### config.mk
export PLATFORM = ihp-sg13g2
export DESIGN_NAME = inst_encoder
export DESIGN_NICKNAME = d
export VERILOG_FILES = /design/src/rtl/inst_encoder.sv
export SDC_FILE = /design/constraint.sdc
export NUM_CORES = 1
export LEC_CHECK = 0
export BUFFER_PORTS_ARGS = -buffer_cell sg13g2_buf_2
export CORE_MARGIN = 30
export CORE_UTILIZATION = 43
export DETAILED_ROUTE_END_ITERATION = 6
export PLACE_DENSITY_LB_ADDON = 0.12
export SETUP_SLACK_MARGIN = 0.2
export SKIP_CTS_REPAIR_TIMING = 1
export SYNTH_ARGS = -nofsm -noshare
export SYNTH_HDL_FRONTEND = slang
export SYNTH_SLANG_ARGS = --single-unit
export TNS_END_PERCENT = 1
### constraint.sdc
create_clock -name clk -period 2.5 [get_ports clk]
set_input_delay 0.5 -clock clk [delete_from_list [all_inputs] [get_ports clk]]
set_output_delay 0.5 -clock clk [all_outputs]
set_load 0.03 [all_outputs]
### src/rtl/inst_encoder.sv
// inst_encoder: loads a program into instruction memory. Each accepted request
// is encoded into one 32-bit RV32I word and written to the next word address.
//
// Ports
//   clk, rst                 clock; synchronous active-high reset
//   req_valid / req_ready    request handshake (ready only in IDLE, rst low)
//   req_op                   instruction class (0..9 legal, 10..15 illegal)
//   req_rd/rs1/rs2           register fields
//   req_funct3, req_funct7b5 funct3 and instruction bit 30
//   req_imm                  unshifted byte offset or upper immediate
//   req_last                 final instruction of the program
//   mem_we/mem_addr/mem_wdata instruction-memory write port
//   done                     program load complete (held until rst)
//   count                    words written
//   err                      sticky illegal-request flag
//
// Build option: define INST_ENCODER_CHECK_EN to reject illegal ops and
// misaligned/out-of-range BRANCH/JAL offsets (sets err, skips the write).
// Without it, illegal ops write NOP and offsets are truncated.
module inst_encoder #(
  parameter int ADDR_W    = 8,
  parameter int BASE_ADDR = 0
) (
  input  logic              clk,
  input  logic              rst,
  input  logic              req_valid,
  output logic              req_ready,
  input  logic [3:0]        req_op,
  input  logic [4:0]        req_rd,
  input  logic [4:0]        req_rs1,
  input  logic [4:0]        req_rs2,
  input  logic [2:0]        req_funct3,
  input  logic              req_funct7b5,
  input  logic [31:0]       req_imm,
  input  logic              req_last,
  output logic              mem_we,
  output logic [ADDR_W-1:0] mem_addr,
  output logic [31:0]       mem_wdata,
  output logic              done,
  output logic [ADDR_W:0]   count,
  output logic              err
);
  localparam logic [ADDR_W-1:0] BASE  = BASE_ADDR[ADDR_W-1:0];
  localparam logic [ADDR_W-1:0] A_ONE = 1;
  localparam logic [ADDR_W:0]   C_ONE = 1;

  typedef enum logic [1:0] {IDLE, ENC, WR, DONE} state_t;

  state_t            r_state;
  logic [3:0]        r_op;
  logic [4:0]        r_rd, r_rs1, r_rs2;
  logic [2:0]        r_f3;
  logic              r_f7b5;
  logic [31:0]       r_imm;
  logic              r_last;
  logic              r_we;
  logic [ADDR_W-1:0] r_addr;
  logic [31:0]       r_wdata;
  logic [ADDR_W:0]   r_count;
  logic [31:0]       w_word;
  logic [6:0]        w_f7;
  logic              w_bad;

  assign w_f7 = {1'b0, r_f7b5, 5'b00000};

  // RV32I field packing from the latched request
  always_comb begin
    w_word = 32'h0000_0013;
    case (r_op)
      4'd0: w_word = {w_f7, r_rs2, r_rs1, r_f3, r_rd, 7'b0110011};
      4'd1: begin
        // shifts carry funct7 in the upper bits and shamt in imm[4:0]
        if (r_f3 == 3'b001 || r_f3 == 3'b101)
          w_word = {w_f7, r_imm[4:0], r_rs1, r_f3, r_rd, 7'b0010011};
        else
          w_word = {r_imm[11:0], r_rs1, r_f3, r_rd, 7'b0010011};
      end
      4'd2: w_word = {r_imm[11:0], r_rs1, r_f3, r_rd, 7'b0000011};
      4'd3: w_word = {r_imm[11:5], r_rs2, r_rs1, r_f3, r_imm[4:0], 7'b0100011};
      4'd4: w_word = {r_imm[12], r_imm[10:5], r_rs2, r_rs1, r_f3,
                      r_imm[4:1], r_imm[11], 7'b1100011};
      4'd5: w_word = {r_imm[20], r_imm[10:1], r_imm[11], r_imm[19:12],
                      r_rd, 7'b1101111};
      4'd6: w_word = {r_imm[11:0], r_rs1, r_f3, r_rd, 7'b1100111};
      4'd7: w_word = {r_imm[31:12], r_rd, 7'b0110111};
      4'd8: w_word = {r_imm[31:12], r_rd, 7'b0010111};
      4'd9: w_word = {r_imm[11:0], r_rs1, r_f3, r_rd, 7'b1110011};
      default: w_word = 32'h0000_0013;
    endcase
  end

`ifdef INST_ENCODER_CHECK_EN
  logic r_err;
  // offsets must be even and sign-representable in the target field
  assign w_bad = (r_op > 4'd9) ||
                 (r_op == 4'd4 && (r_imm[0] || r_imm[31:12] != {20{r_imm[12]}})) ||
                 (r_op == 4'd5 && (r_imm[0] || r_imm[31:20] != {12{r_imm[20]}}));
  assign err   = r_err;
`else
  assign w_bad = 1'b0;
  assign err   = 1'b0;
`endif

  always_ff @(posedge clk) begin
    if (rst) begin
      r_state <= IDLE;
      r_addr  <= BASE;
      r_count <= '0;
      r_we    <= 1'b0;
      r_wdata <= '0;
      r_op    <= '0;
      r_rd    <= '0;
      r_rs1   <= '0;
      r_rs2   <= '0;
      r_f3    <= '0;
      r_f7b5  <= 1'b0;
      r_imm   <= '0;
      r_last  <= 1'b0;
`ifdef INST_ENCODER_CHECK_EN
      r_err   <= 1'b0;
`endif
    end else begin
      case (r_state)
        IDLE: if (req_valid) begin
          r_op    <= req_op;
          r_rd    <= req_rd;
          r_rs1   <= req_rs1;
          r_rs2   <= req_rs2;
          r_f3    <= req_funct3;
          r_f7b5  <= req_funct7b5;
          r_imm   <= req_imm;
          r_last  <= req_last;
          r_state <= ENC;
        end
        ENC: begin
          r_wdata <= w_word;
          r_we    <= !w_bad;
`ifdef INST_ENCODER_CHECK_EN
          if (w_bad) r_err <= 1'b1;
`endif
          r_state <= WR;
        end
        WR: begin
          r_we <= 1'b0;
          if (r_we) begin
            r_count <= r_count + C_ONE;
            // address saturates at all-ones; that write ends the program
            if (&r_addr) r_state <= DONE;
            else begin
              r_addr  <= r_addr + A_ONE;
              r_state <= r_last ? DONE : IDLE;
            end
          end else begin
            r_state <= r_last ? DONE : IDLE;
          end
        end
        default: r_state <= DONE;
      endcase
    end
  end

  assign req_ready = (r_state == IDLE) && !rst;
  // gated by rst so an abort in WR never produces a write at that edge
  assign mem_we    = r_we && !rst;
  assign mem_addr  = r_addr;
  assign mem_wdata = r_wdata;
  assign done      = (r_state == DONE);
  assign count     = r_count;
endmodule

==> summary.md, run 1 <==
| Metric | Value |
|---|---|
| Status | `finished, violations left` |
| Failing checks | `max-fanout violations` |
| Flop-to-flop setup slack | `1.04 ns` |
| CTS root buf | `buf_8` |
| HPWL Detailed | `16,690 um` |
| Critical Path Fanout Max | `8` |
| Multi-input gate area | `between 3000 and 4000 sq um` |
| Area growth from synthesis to layout | `27.10%` |
| Power density over the cells | `364.6 nW/um^2` |
| RSZ-0062 raised after global routing | `no` |
| Setup_tns | `0 ns` |
| Routed wl Metal4 | `316 um` |
| DRC viols | `0` |
| DRT antenna net count | `0` |
| Gate count of the mapped netlist | `~550` |
| Clock power share | `about 34%` |
| Sink Count | `107` |
| Worst-skew pair later-pin latency | `0.29 ns` |
| Core area | `20,890 sq um` |
| Num CTS Buffers | `17` |
| Via density | `between 5 and 6` |
| Startpoint types | `input pin` |
| Netlist cell types | `30` |
| Power consumption | `~4.2 mW` |
| Final hold vios | `0` |
| Yosys top cell by area | `dfrbpq_1` |
| Die ar. | `42,330 sq um` |
| Synth Flop Type | `dfrbpq_1` |
| F_max | `665.1 MHz` |
| FF/Latch Area | `5242 sq um` |
| Lkg Pwr | `628.6 nW` |
| DRT iter0 DRCs | `172` |
| Fillers | `~1,200` |
| Setup CP Type | `input pin to output port` |
| IO buf count | `110` |
| Net Sw Frac | `around 17%` |
| Ant diodes | `0` |
| Hold_ws | `0.2819 ns` |
| Synth top area cells | `dfrbpq_1, nand2_1, a21oi_1, o21ai_1, nor2_1` |
| Initial antenna violation count | `0` |
| CTS clk-pin slew, worst paths | `approximately 0.03 ns` |
| Combinational Power Share | `7.4%` |
| Maxcap violations | `0` |
| Syn Std Cell Area | `9134 sq um` |
| Dpl ws | `about 0.97 ns` |
| Most frequent cells after synthesis | `nand2_1, dfrbpq_1, a21oi_1, o21ai_1, nor2_1` |
| WL per Instance | `25.40 um` |
| Max-fanout violation count | `1` |
| Arr. time, crit path | `1.00 ns` |
| Ratio of cells with drive above 1 in the final layout | `16.52%` |
| Top-area cell type share of the netlist area | `57.39%` |
| Yosys reg bits | `107` |
| Vias | `roughly 4,300` |
| Critical Path RT | `roughly 2 ns` |
| Gp weighted congestion | `around 0.52` |
| Worst slew margin | `79.46%` |
| Count leader, synth | `nand2_1` |
| Layout Skew | `0.008333 ns` |
| Rows | `38` |
| Routed length on Metal2 | `approximately 11,000 um` |
| Drt total wl | `20,150 um` |
| Gr ovfl total | `0` |
| Initial Utilization | `43.72%` |
| Clock Path Buffers | `2` |
| Largest net degree at the start of global routing | `17` |
| Switch Pwr | `0.7309 mW` |
| Vias in the first global route | `4,499` |
| Worst setup margin | `0.9965 ns` |
| Post-layout util | `55.57%` |
| Fin. max-slew vios | `0` |
| Tap cells | `0` |
| Setup-failing EPs final | `0` |
| # nets final | `between 800 and 900` |
| I/O pins | `112` |
| H-tree depth | `4` |
| Die W | `205.7 um` |
| CP Capture Type | `output port` |
| P_int | `3.501 mW` |
| Period utilization | `60.14%` |
| Avg Inst Size Synth | `16.52 sq um` |
| Hold WC Path Type | `flip-flop to flip-flop` |
| Metal3 WL | `9014 um` |
| Sequential power share | `58.3%` |
| CTS tree | `built` |
| Synth warn | `1` |
| Post-synthesis sequential area ratio | `between 50% and 60%` |
| Fin crit period | `1.503 ns` |
| Max IR drop VDD | `0.004245 V` |
| Number of detailed-route iterations in the first pass | `4` |
| DIE HEIGHT | `205.7 um` |
| Least-Margin Pin Slew | `about 0.52 ns` |
| First-pass GRT wire length | `30,890 um` |
| Global Route Usage Sum | `around 6.4%` |
==> stage by stage <==
step                cell area [sq um]  instances
finish                          11610        793
CTS                             11610        793
detailed placement              10830        771
global route                    11610        793
floorplan                        9903        659
global placement                10830        771
==> state kept, by name, indices dropped and copies added (netlist names), 2 cells and up <==
name / count
mem_wdata: 31
mem_addr: 8
r_rs1: 5
r_rs2: 5
r_f3: 3
r_op: 4
r_imm: 32
count: 9
r_rd: 5
r_state: 2
==> final cells by class <==
type | count | area share (%)
Timing Repair Buffer | 155 | 11.41
Inverter | 13 | 0.6252
Clock buffer | 17 | 6.455
Multi-Input combinational cell | 388 | 29.37
Tie cell | 108 | 6.752
Clock inverter | 5 | 0.2344
Sequential cell | 107 | 45.15
==> kinds of logic (layout without fill, tap and decap cells) <==
logic type                after synthesis  in the layout  share of synthesized area [%]
xor gates and xnor gates               12             12                          1.907
buffers and inverters                  56            190                          5.126
DFF                                   107            107                          57.39
other                                   2            108                         0.1589
AOI/OAI and AO/OA                     161            161                          16.96
and+or+nand+nor                       215            215                          18.46
==> layer usage <==
layer   vias up  track usage (%)  part of all wire, %
Metal2     1889            15.90                   54
Metal4        0                0                  1.6
Metal1     2314                -                    -
Metal3       51            10.28                   45
Metal5        -                0                    0
==> final timing paths <==
path	startpoint	end	cells after the start
worst max-delay path	rst	req_ready	4
worst min-delay path	r_rd[2]	mem_wdata[9]	2
worst max register to register	r_op[2]	mem_wdata[31]	7
worst min register to register	r_rd[2]	mem_wdata[9]	2
==> power by group through the flow <==
| stage | registers [mW] | clock network [mW] | logic (mW) |
|---|---|---|---|
| 2_1_floorplan | 2.51 | 0 | 0.177 |
| 3_3_place_gp | 2.49 | 0 | 0.310 |
| 3_5_place_dp | 2.49 | 0 | 0.314 |
| 4_1_cts | 2.47 | 1.48 | 0.315 |
| 5_1_grt | 2.48 | 1.54 | 0.352 |
| 6_report | 2.47 | 1.45 | 0.312 |
==> placed cells by master (no fill, tap or decap), types with 5 or more instances in the layout <==
cell,count
a21oi_1,91
a221oi_1,9
a22oi_1,18
buf_1,45
buf_16,16
buf_2,110
dfrbpq_1,107
inv_1,17
nand2_1,143
nand2b_1,5
nand3_1,7
nor2_1,29
nor3_1,10
o21ai_1,41
tiehi,107
xnor2_1,8
==> critical path, cell delays in order <==
cell and delay, ns:
buf_2 0.08, buf_1 0.16, nor3_1 0.12, buf_2 0.15
Note: power is estimated with default switching activity, not from simulation.
==> run 2, diff against run 1 <==
==> constraint.sdc (replaced) <==
create_clock -name clk -period 1.3 [get_ports clk]
set_input_delay 0.26 -clock clk [delete_from_list [all_inputs] [get_ports clk]]
set_output_delay 0.26 -clock clk [all_outputs]
set_load 0.03 [all_outputs]
==> run 2 against run 1 <==
Setup slack worse by 0.80 ns. Highest routed layer unchanged. Non-clock buffer count is 21 higher. Clock-buffer cell count unchanged. Die area is the same. Sequential cell count unchanged. Sequential power is 93% higher. The run still ends with max-fanout violations unresolved. First-iteration DRC count up 43%.
==> summary.md, run 2 (same netlist as run 1, synthesis figures left out) <==
| Metric | Value |
|---|---|
| Die W | `205.7 um` |
| Max IR drop VDD | `0.01733 V` |
| Ant diodes | `0` |
| Arr. time, crit path | `1.27 ns` |
| Num CTS Buffers | `17` |
| Core area | `roughly 21,000 sq um` |
| Fillers | `1,176` |
| Worst r2r dst | `mem_wdata[30]` |
| Max reg flops | `32` |
| Top reg by flops | `r_imm` |
| CTS clk-pin slew, worst paths | `0.03 ns` |
| Worst slew margin | `about nine tenths` |
| DIE HEIGHT | `between 200 and 250 um` |
| Largest net degree at the start of global routing | `17` |
| Start point of the critical path | `r_op[2]` |
| RR Startpoint | `r_op[2]` |
| WL per Instance | `25.41 um` |
| Setup-failing EPs final | `0` |
| Max-fanout violation count | `1` |
| DRT iter0 DRCs | `246` |
| I/O pins | `112` |
| Hold Path Cell Cnt | `3` |
| Most frequent cells in the layout | `nand2_1, buf_2, tiehi` |
| HPWL Detailed | `between 15,000 and 20,000 um` |
| # nets final | `870` |
| Least-Margin Pin Slew | `between 0.2 and 0.25 ns` |
| Worst setup margin | `about 0.20 ns` |
| Most common cell after layout, fill and taps aside | `nand2_1` |
| RSZ-0062 raised after global routing | `yes` |
| Initial antenna violation count | `0` |
| Tap cells | `0` |
| Via density | `roughly 5.2` |
| Area growth from synthesis to layout | `30.81%` |
| F_max | `910.3 MHz` |
| Vias in the first global route | `4,415` |
| Hold WC Path Type | `input pin to flip-flop` |
| Number of detailed-route iterations in the first pass | `4` |
| Status | `finished, violations left` |
| Vias | `4,260` |
| Setup_tns | `0 ns` |
| Flop-to-flop setup slack | `0.20 ns` |
| Maxcap violations | `0` |
| Dpl ws | `roughly 0.062 ns` |
| H-tree depth | `4` |
| Final hold vios | `0` |
| Initial Utilization | `43.72%` |
| CTS tree | `built` |
| Drt total wl | `20,680 um` |
| Post-layout util | `57.19%` |
| Ratio of cells with drive above 1 in the final layout | `20.88%` |
| Layout Skew | `0.004604 ns` |
| First-pass GRT wire length | `30,820 um` |
| Fin crit period | `1.099 ns` |
| Power density over the cells | `686.6 nW/um^2` |
| Critical Path Fanout Max | `8` |
| CTS root buf | `buf_8` |
| IO buf count | `110` |
| Gr ovfl total | `0` |
| Die ar. | `42,330 sq um` |
| Failing checks | `max-fanout violations` |
| Startpoint types | `flip-flop` |
| Clock Path Buffers | `2` |
| DRT antenna net count | `0` |
| Fin. max-slew vios | `0` |
| Critical Path RT | `1.47 ns` |
| Rows | `38` |
| Gp weighted congestion | `between 0.5 and 0.6` |
| Global Route Usage Sum | `about 6.5%` |
| Lkg Pwr | `616.8 nW` |
| Period utilization | `84.51%` |
| Setup CP Type | `flip-flop to flip-flop` |
| DRC viols | `0` |
| R2R depth | `6` |
| CP Capture Type | `flip-flop` |
| Worst-skew pair later-pin latency | `0.30 ns` |
| Sink Count | `approximately 110` |
| Setup crit end | `mem_wdata[30]` |
run 2: changes by cell type in the layout (fill, tap and decap cells not counted), moves of 2 or more:
cell,previous run,this run
buf_2,110,128
a21oi_1,91,89
buf_1,45,41
buf_8,1,7
nor3_1,10,8
a21oi_2,0,2
dfrbpq_2,0,6
dfrbpq_1,107,101
nor3_2,0,2
run 2: area by class of cell:
class	count	area [sq um]	area share (%)
inverter	13	72.58	0.6074
clock buffer	17	749.3	6.272
timing repair buffer	176	1615	13.52
tie	108	783.8	6.560
clock inverter	5	27.22	0.2278
sequential	107	5253	43.96
multi-input combinational	388	3447	28.85
run 2: worst min-delay path by stage:
stage                 from  slack [ns]       endpoint
2_1_floorplan      r_rd[3]        0.26  mem_wdata[10]
3_3_place_gp       r_rd[3]        0.28  mem_wdata[10]
3_5_place_dp       r_rd[1]        0.28   mem_wdata[8]
4_1_cts        req_imm[22]        0.12      r_imm[22]
5_1_grt        req_imm[22]        0.11      r_imm[22]
6_report        req_rs1[3]        0.13       r_rs1[3]
run 2: where the power goes:
group / switching (mW) / internal, mW
Clock: 0.934 / 1.85
Combinational: 0.408 / 0.249
Sequential: 0.0766 / 4.68
run 2: critical path, cell delays in order, from the launching register on:
cell and delay, ns:
dfrbpq_1 0.24, nor2_2 0.09, nand3b_1 0.15, o21ai_1 0.11, buf_2 0.17, a221oi_1 0.11
a21oi_1 0.10
run 2: metal layers:
| metal | share of wire (%) | up-vias | GRT usage, % | wire length [um] |
|---|---|---|---|---|
| Metal1 | - | 2358 | - | - |
| Metal2 | 56 | 1852 | 16.36 | 11530 |
| Metal3 | 43 | 50 | 10.19 | 8978 |
| Metal4 | 0.85 | 0 | 0 | 176 |
| Metal5 | 0 | - | 0 | 0 |
run 2: per-stage QoR:
stage	std cells	hold WS [ns]	instance area (sq um)	total power, mW
global route	814	0.1126	11950	8.461
floorplan	659	0.2606	9910	5.163
detailed placement	787	0.2779	11020	5.433
global placement	787	0.2771	11020	5.420
finish	814	0.1337	11950	8.204
CTS	809	0.1156	11800	8.237
==> run 3, diff against run 2 <==
--- a/config.mk
+++ b/config.mk
@@ -5,6 +5,7 @@
 export SDC_FILE = /design/constraint.sdc
 export NUM_CORES = 1
 export LEC_CHECK = 0
+export ABC_AREA = 1
 export BUFFER_PORTS_ARGS = -buffer_cell sg13g2_buf_2
 export CORE_MARGIN = 30
 export CORE_UTILIZATION = 43
==> constraint.sdc (replaced) <==
create_clock -name clk -period 1 [get_ports clk]
set_input_delay 0.2 -clock clk [delete_from_list [all_inputs] [get_ports clk]]
set_output_delay 0.2 -clock clk [all_outputs]
set_load 0.03 [all_outputs]
==> run 3 against run 2 <==
The flow finishes with violations (max-fanout violations, negative setup slack). Combinational power increased to 2.6 times the previous value. Critical path type unchanged. Highest routed layer unchanged. Register-to-register slack worse by 0.29 ns. Global-route usage is 0.11 points higher. Critical path depth increased by 2. Total power is 44% higher.
==> summary.md, run 3 <==
| Metric | Value |
|---|---|
| Net Sw Frac | `19.48%` |
| Hold WC Path Type | `input pin to flip-flop` |
| Complex-gate fraction of the synthesized area | `22.96%` |
| Post-layout util | `between 60% and 70%` |
| Post-synthesis sequential area ratio | `58.39%` |
| Most common cell after layout, fill and taps aside | `tiehi` |
| Clock Path Buffers | `2` |
| Worst setup margin | `-0.09161 ns` |
| Synth warn | `1` |
| Setup-failing EPs final | `19` |
| Core area | `approximately 21,000 sq um` |
| Largest net degree at the start of global routing | `17` |
| DRT iter0 DRCs | `207` |
| Final hold vios | `0` |
| Most frequent cells after synthesis | `a21oi_1, dfrbpq_1, o21ai_1, inv_1, nor2_1` |
| Top reg by flops | `r_imm` |
| Dpl cell area | `11,440 sq um` |
| Gate count of the mapped netlist | `roughly 560` |
| Worst-skew pair later-pin latency | `0.30 ns` |
| Die ar. | `41,820 sq um` |
| Yosys reg bits | `107` |
| R2R depth | `8` |
| Setup_tns | `-0.3934 ns` |
| HPWL Detailed | `16,980 um` |
| Period utilization | `109.2%` |
| Yosys top cell by area | `dfrbpq_1` |
| Critical Path Fanout Max | `4` |
| Drt total wl | `approximately 21,000 um` |
| WL per Instance | `approximately 24 um` |
| Syn Std Cell Area | `8978 sq um` |
| Fin crit period | `around 1.1 ns` |
| Max reg flops | `32` |
| Final non-filler cell total | `868` |
| Placed Cells | `846` |
| Dpl ws | `-0.1062 ns` |
| Combinational Power Share | `14.2%` |
| Initial antenna violation count | `0` |
| Rows | `38` |
| Design area | `between 10,000 and 15,000 sq um` |
| Vias | `4,518` |
| Die W | `204.5 um` |
| Number of detailed-route iterations in the first pass | `4` |
| Layout Skew | `0.01062 ns` |
| Synth top area cells | `dfrbpq_1, a21oi_1, o21ai_1, inv_1, nor2_1` |
| Setup CP Type | `flip-flop to flip-flop` |
| IO buf count | `110` |
| Least-Margin Pin Slew | `approximately 0.21 ns` |
| Lkg Pwr | `575.7 nW` |
| Startpoint types | `flip-flop` |
| Max IR drop VDD | `~0.019 V` |
| Vias in the first global route | `approximately 4,700` |
| Maxcap violations | `0` |
| Max-fanout violation count | `1` |
| Simple-gate share of the synthesized area | `10.00%` |
| Gr ovfl total | `0` |
| Post-synthesis mux area share | `0%` |
| First-pass GRT wire length | `between 30,000 and 40,000 um` |
| # nets final | `924` |
| Ratio of cells with drive above 1 in the final layout | `between 20% and 30%` |
| H-tree depth | `4` |
| Num CTS Buffers | `17` |
| Ant diodes | `0` |
| Switch Pwr | `2.306 mW` |
| DIE HEIGHT | `204.5 um` |
| Top-area cell type share of the netlist area | `roughly three fifths` |
| DRC viols | `0` |
| Worst slew margin | `91.50%` |
| CP Capture Type | `flip-flop` |
| Largest family of logic cells by synthesized area | `compound AO/OA/AOI/OAI gates` |
| Synth Flop Type | `dfrbpq_1` |
| Xor and xnor area share after synthesis | `0%` |
| Power density over the cells | `905.6 nW/um^2` |
| CTS tree | `built` |
| CTS root buf | `buf_8` |
| Tap cells | `0` |
| Slowest-stage cell, CP | `dfrbpq_2` |
| Sequential power share | `~55%` |
| DRT antenna net count | `0` |
| Arr. time, crit path | `1.27 ns` |
| Status | `finished, violations left` |
| Gp weighted congestion | `0.5399` |
| Via density | `between 5 and 6` |
| Area growth from synthesis to layout | `45.57%` |
| Most frequent cells in the layout | `tiehi, a21oi_1, o21ai_1` |
| Global Route Usage Sum | `6.580%` |
| F_max | `916.1 MHz` |
| Critical Path RT | `1.17 ns` |
| Initial Utilization | `between 40 and 50%` |
| Hold Path Cell Cnt | `3` |
| Netlist cell types | `26` |
| Avg Inst Size Synth | `15.92 sq um` |
| Worst path max stage delay | `about 0.19 ns` |
| I/O pins | `about 110` |
| RSZ-0062 raised after global routing | `yes` |
| P_int | `9.529 mW` |
| Clock power share | `between 30 and 40%` |
| CP Cell Sequence | `inv_4, nand3_1, nor3_2, nand3_1, nor3_2, nand2_2, nand2b_2, nor2b_2` |
| Fin. max-slew vios | `0` |
| Sink Count | `107` |
| Failing checks | `max-fanout violations, negative setup slack` |
| CTS clk-pin slew, worst paths | `~0.03 ns` |
## run 3: cell types whose count changed in the layout (fill, tap and decap cells not counted), moves of 8 or more
cell	delta
a21oi_1	+16
a22oi_1	-12
buf_1	+8
buf_2	-30
buf_4	+15
buf_8	+42
dfrbpq_1	-17
dfrbpq_2	+17
inv_1	+68
nand2_1	-114
nand2_2	+8
o21ai_1	+58
xnor2_1	-8
## run 3: kinds of logic after synthesis
| kind of cell | count (synthesis) |
|---|---|
| and+or+nand+nor | 110 |
| other | 2 |
| DFF | 107 |
| AOI/OAI and AO/OA | 221 |
| buffers and inverters | 124 |
## run 3: worst max-delay path: cells and delay by family, from the launching register on
kind	cells	cell delay, ns
buffers and inverters	1	0.03
and+or+nand+nor	7	0.74
DFF	1	0.19
## run 3: through the flow
stage | hold slack [ns] | total power, mW
after global placement | 0.2749 | 7.924
after floorplan | 0.2661 | 7.272
after CTS | 0.07998 | 11.61
after detailed placement | 0.2809 | 7.960
final | 0.1001 | 11.84
after global routing | 0.05469 | 12.26
## run 3: power groups by stage
stage               clock [mW]  combinational, mW  sequential (mW)
finish                    3.63               1.68             6.53
global route              3.85               1.85             6.55
CTS                       3.70               1.44             6.47
detailed placement           0               1.44             6.52
global placement             0               1.41             6.52
floorplan                    0              0.647             6.63
## run 3: area by class of cell
class                           count  area (sq um)
Clock buffer                       17         749.3
Clock inverter                      5         27.22
Fill cell                        1076          7615
Sequential cell                   107          5284
Inverter                           87         489.9
Timing Repair Buffer              213          2700
Multi-Input combinational cell    331          3035
Tie cell                          108         783.8
## run 3: final timing paths
check                                   start       end  slack [ns]
worst max-delay path               r_state[0]  count[8]       -0.09
worst min-delay path            req_funct3[0]   r_f3[0]        0.10
worst max register to register     r_state[0]  count[8]       -0.09
worst min register to register       r_rs1[2]  r_rs1[2]        0.29
## run 3: layer usage
| layer | routed length, um | track usage (%) |
|---|---|---|
| Metal2 | 11260 | 16.52 |
| Metal3 | 8959 | 10.45 |
| Metal4 | 564 | 0 |
| Metal5 | 0 | 0 |
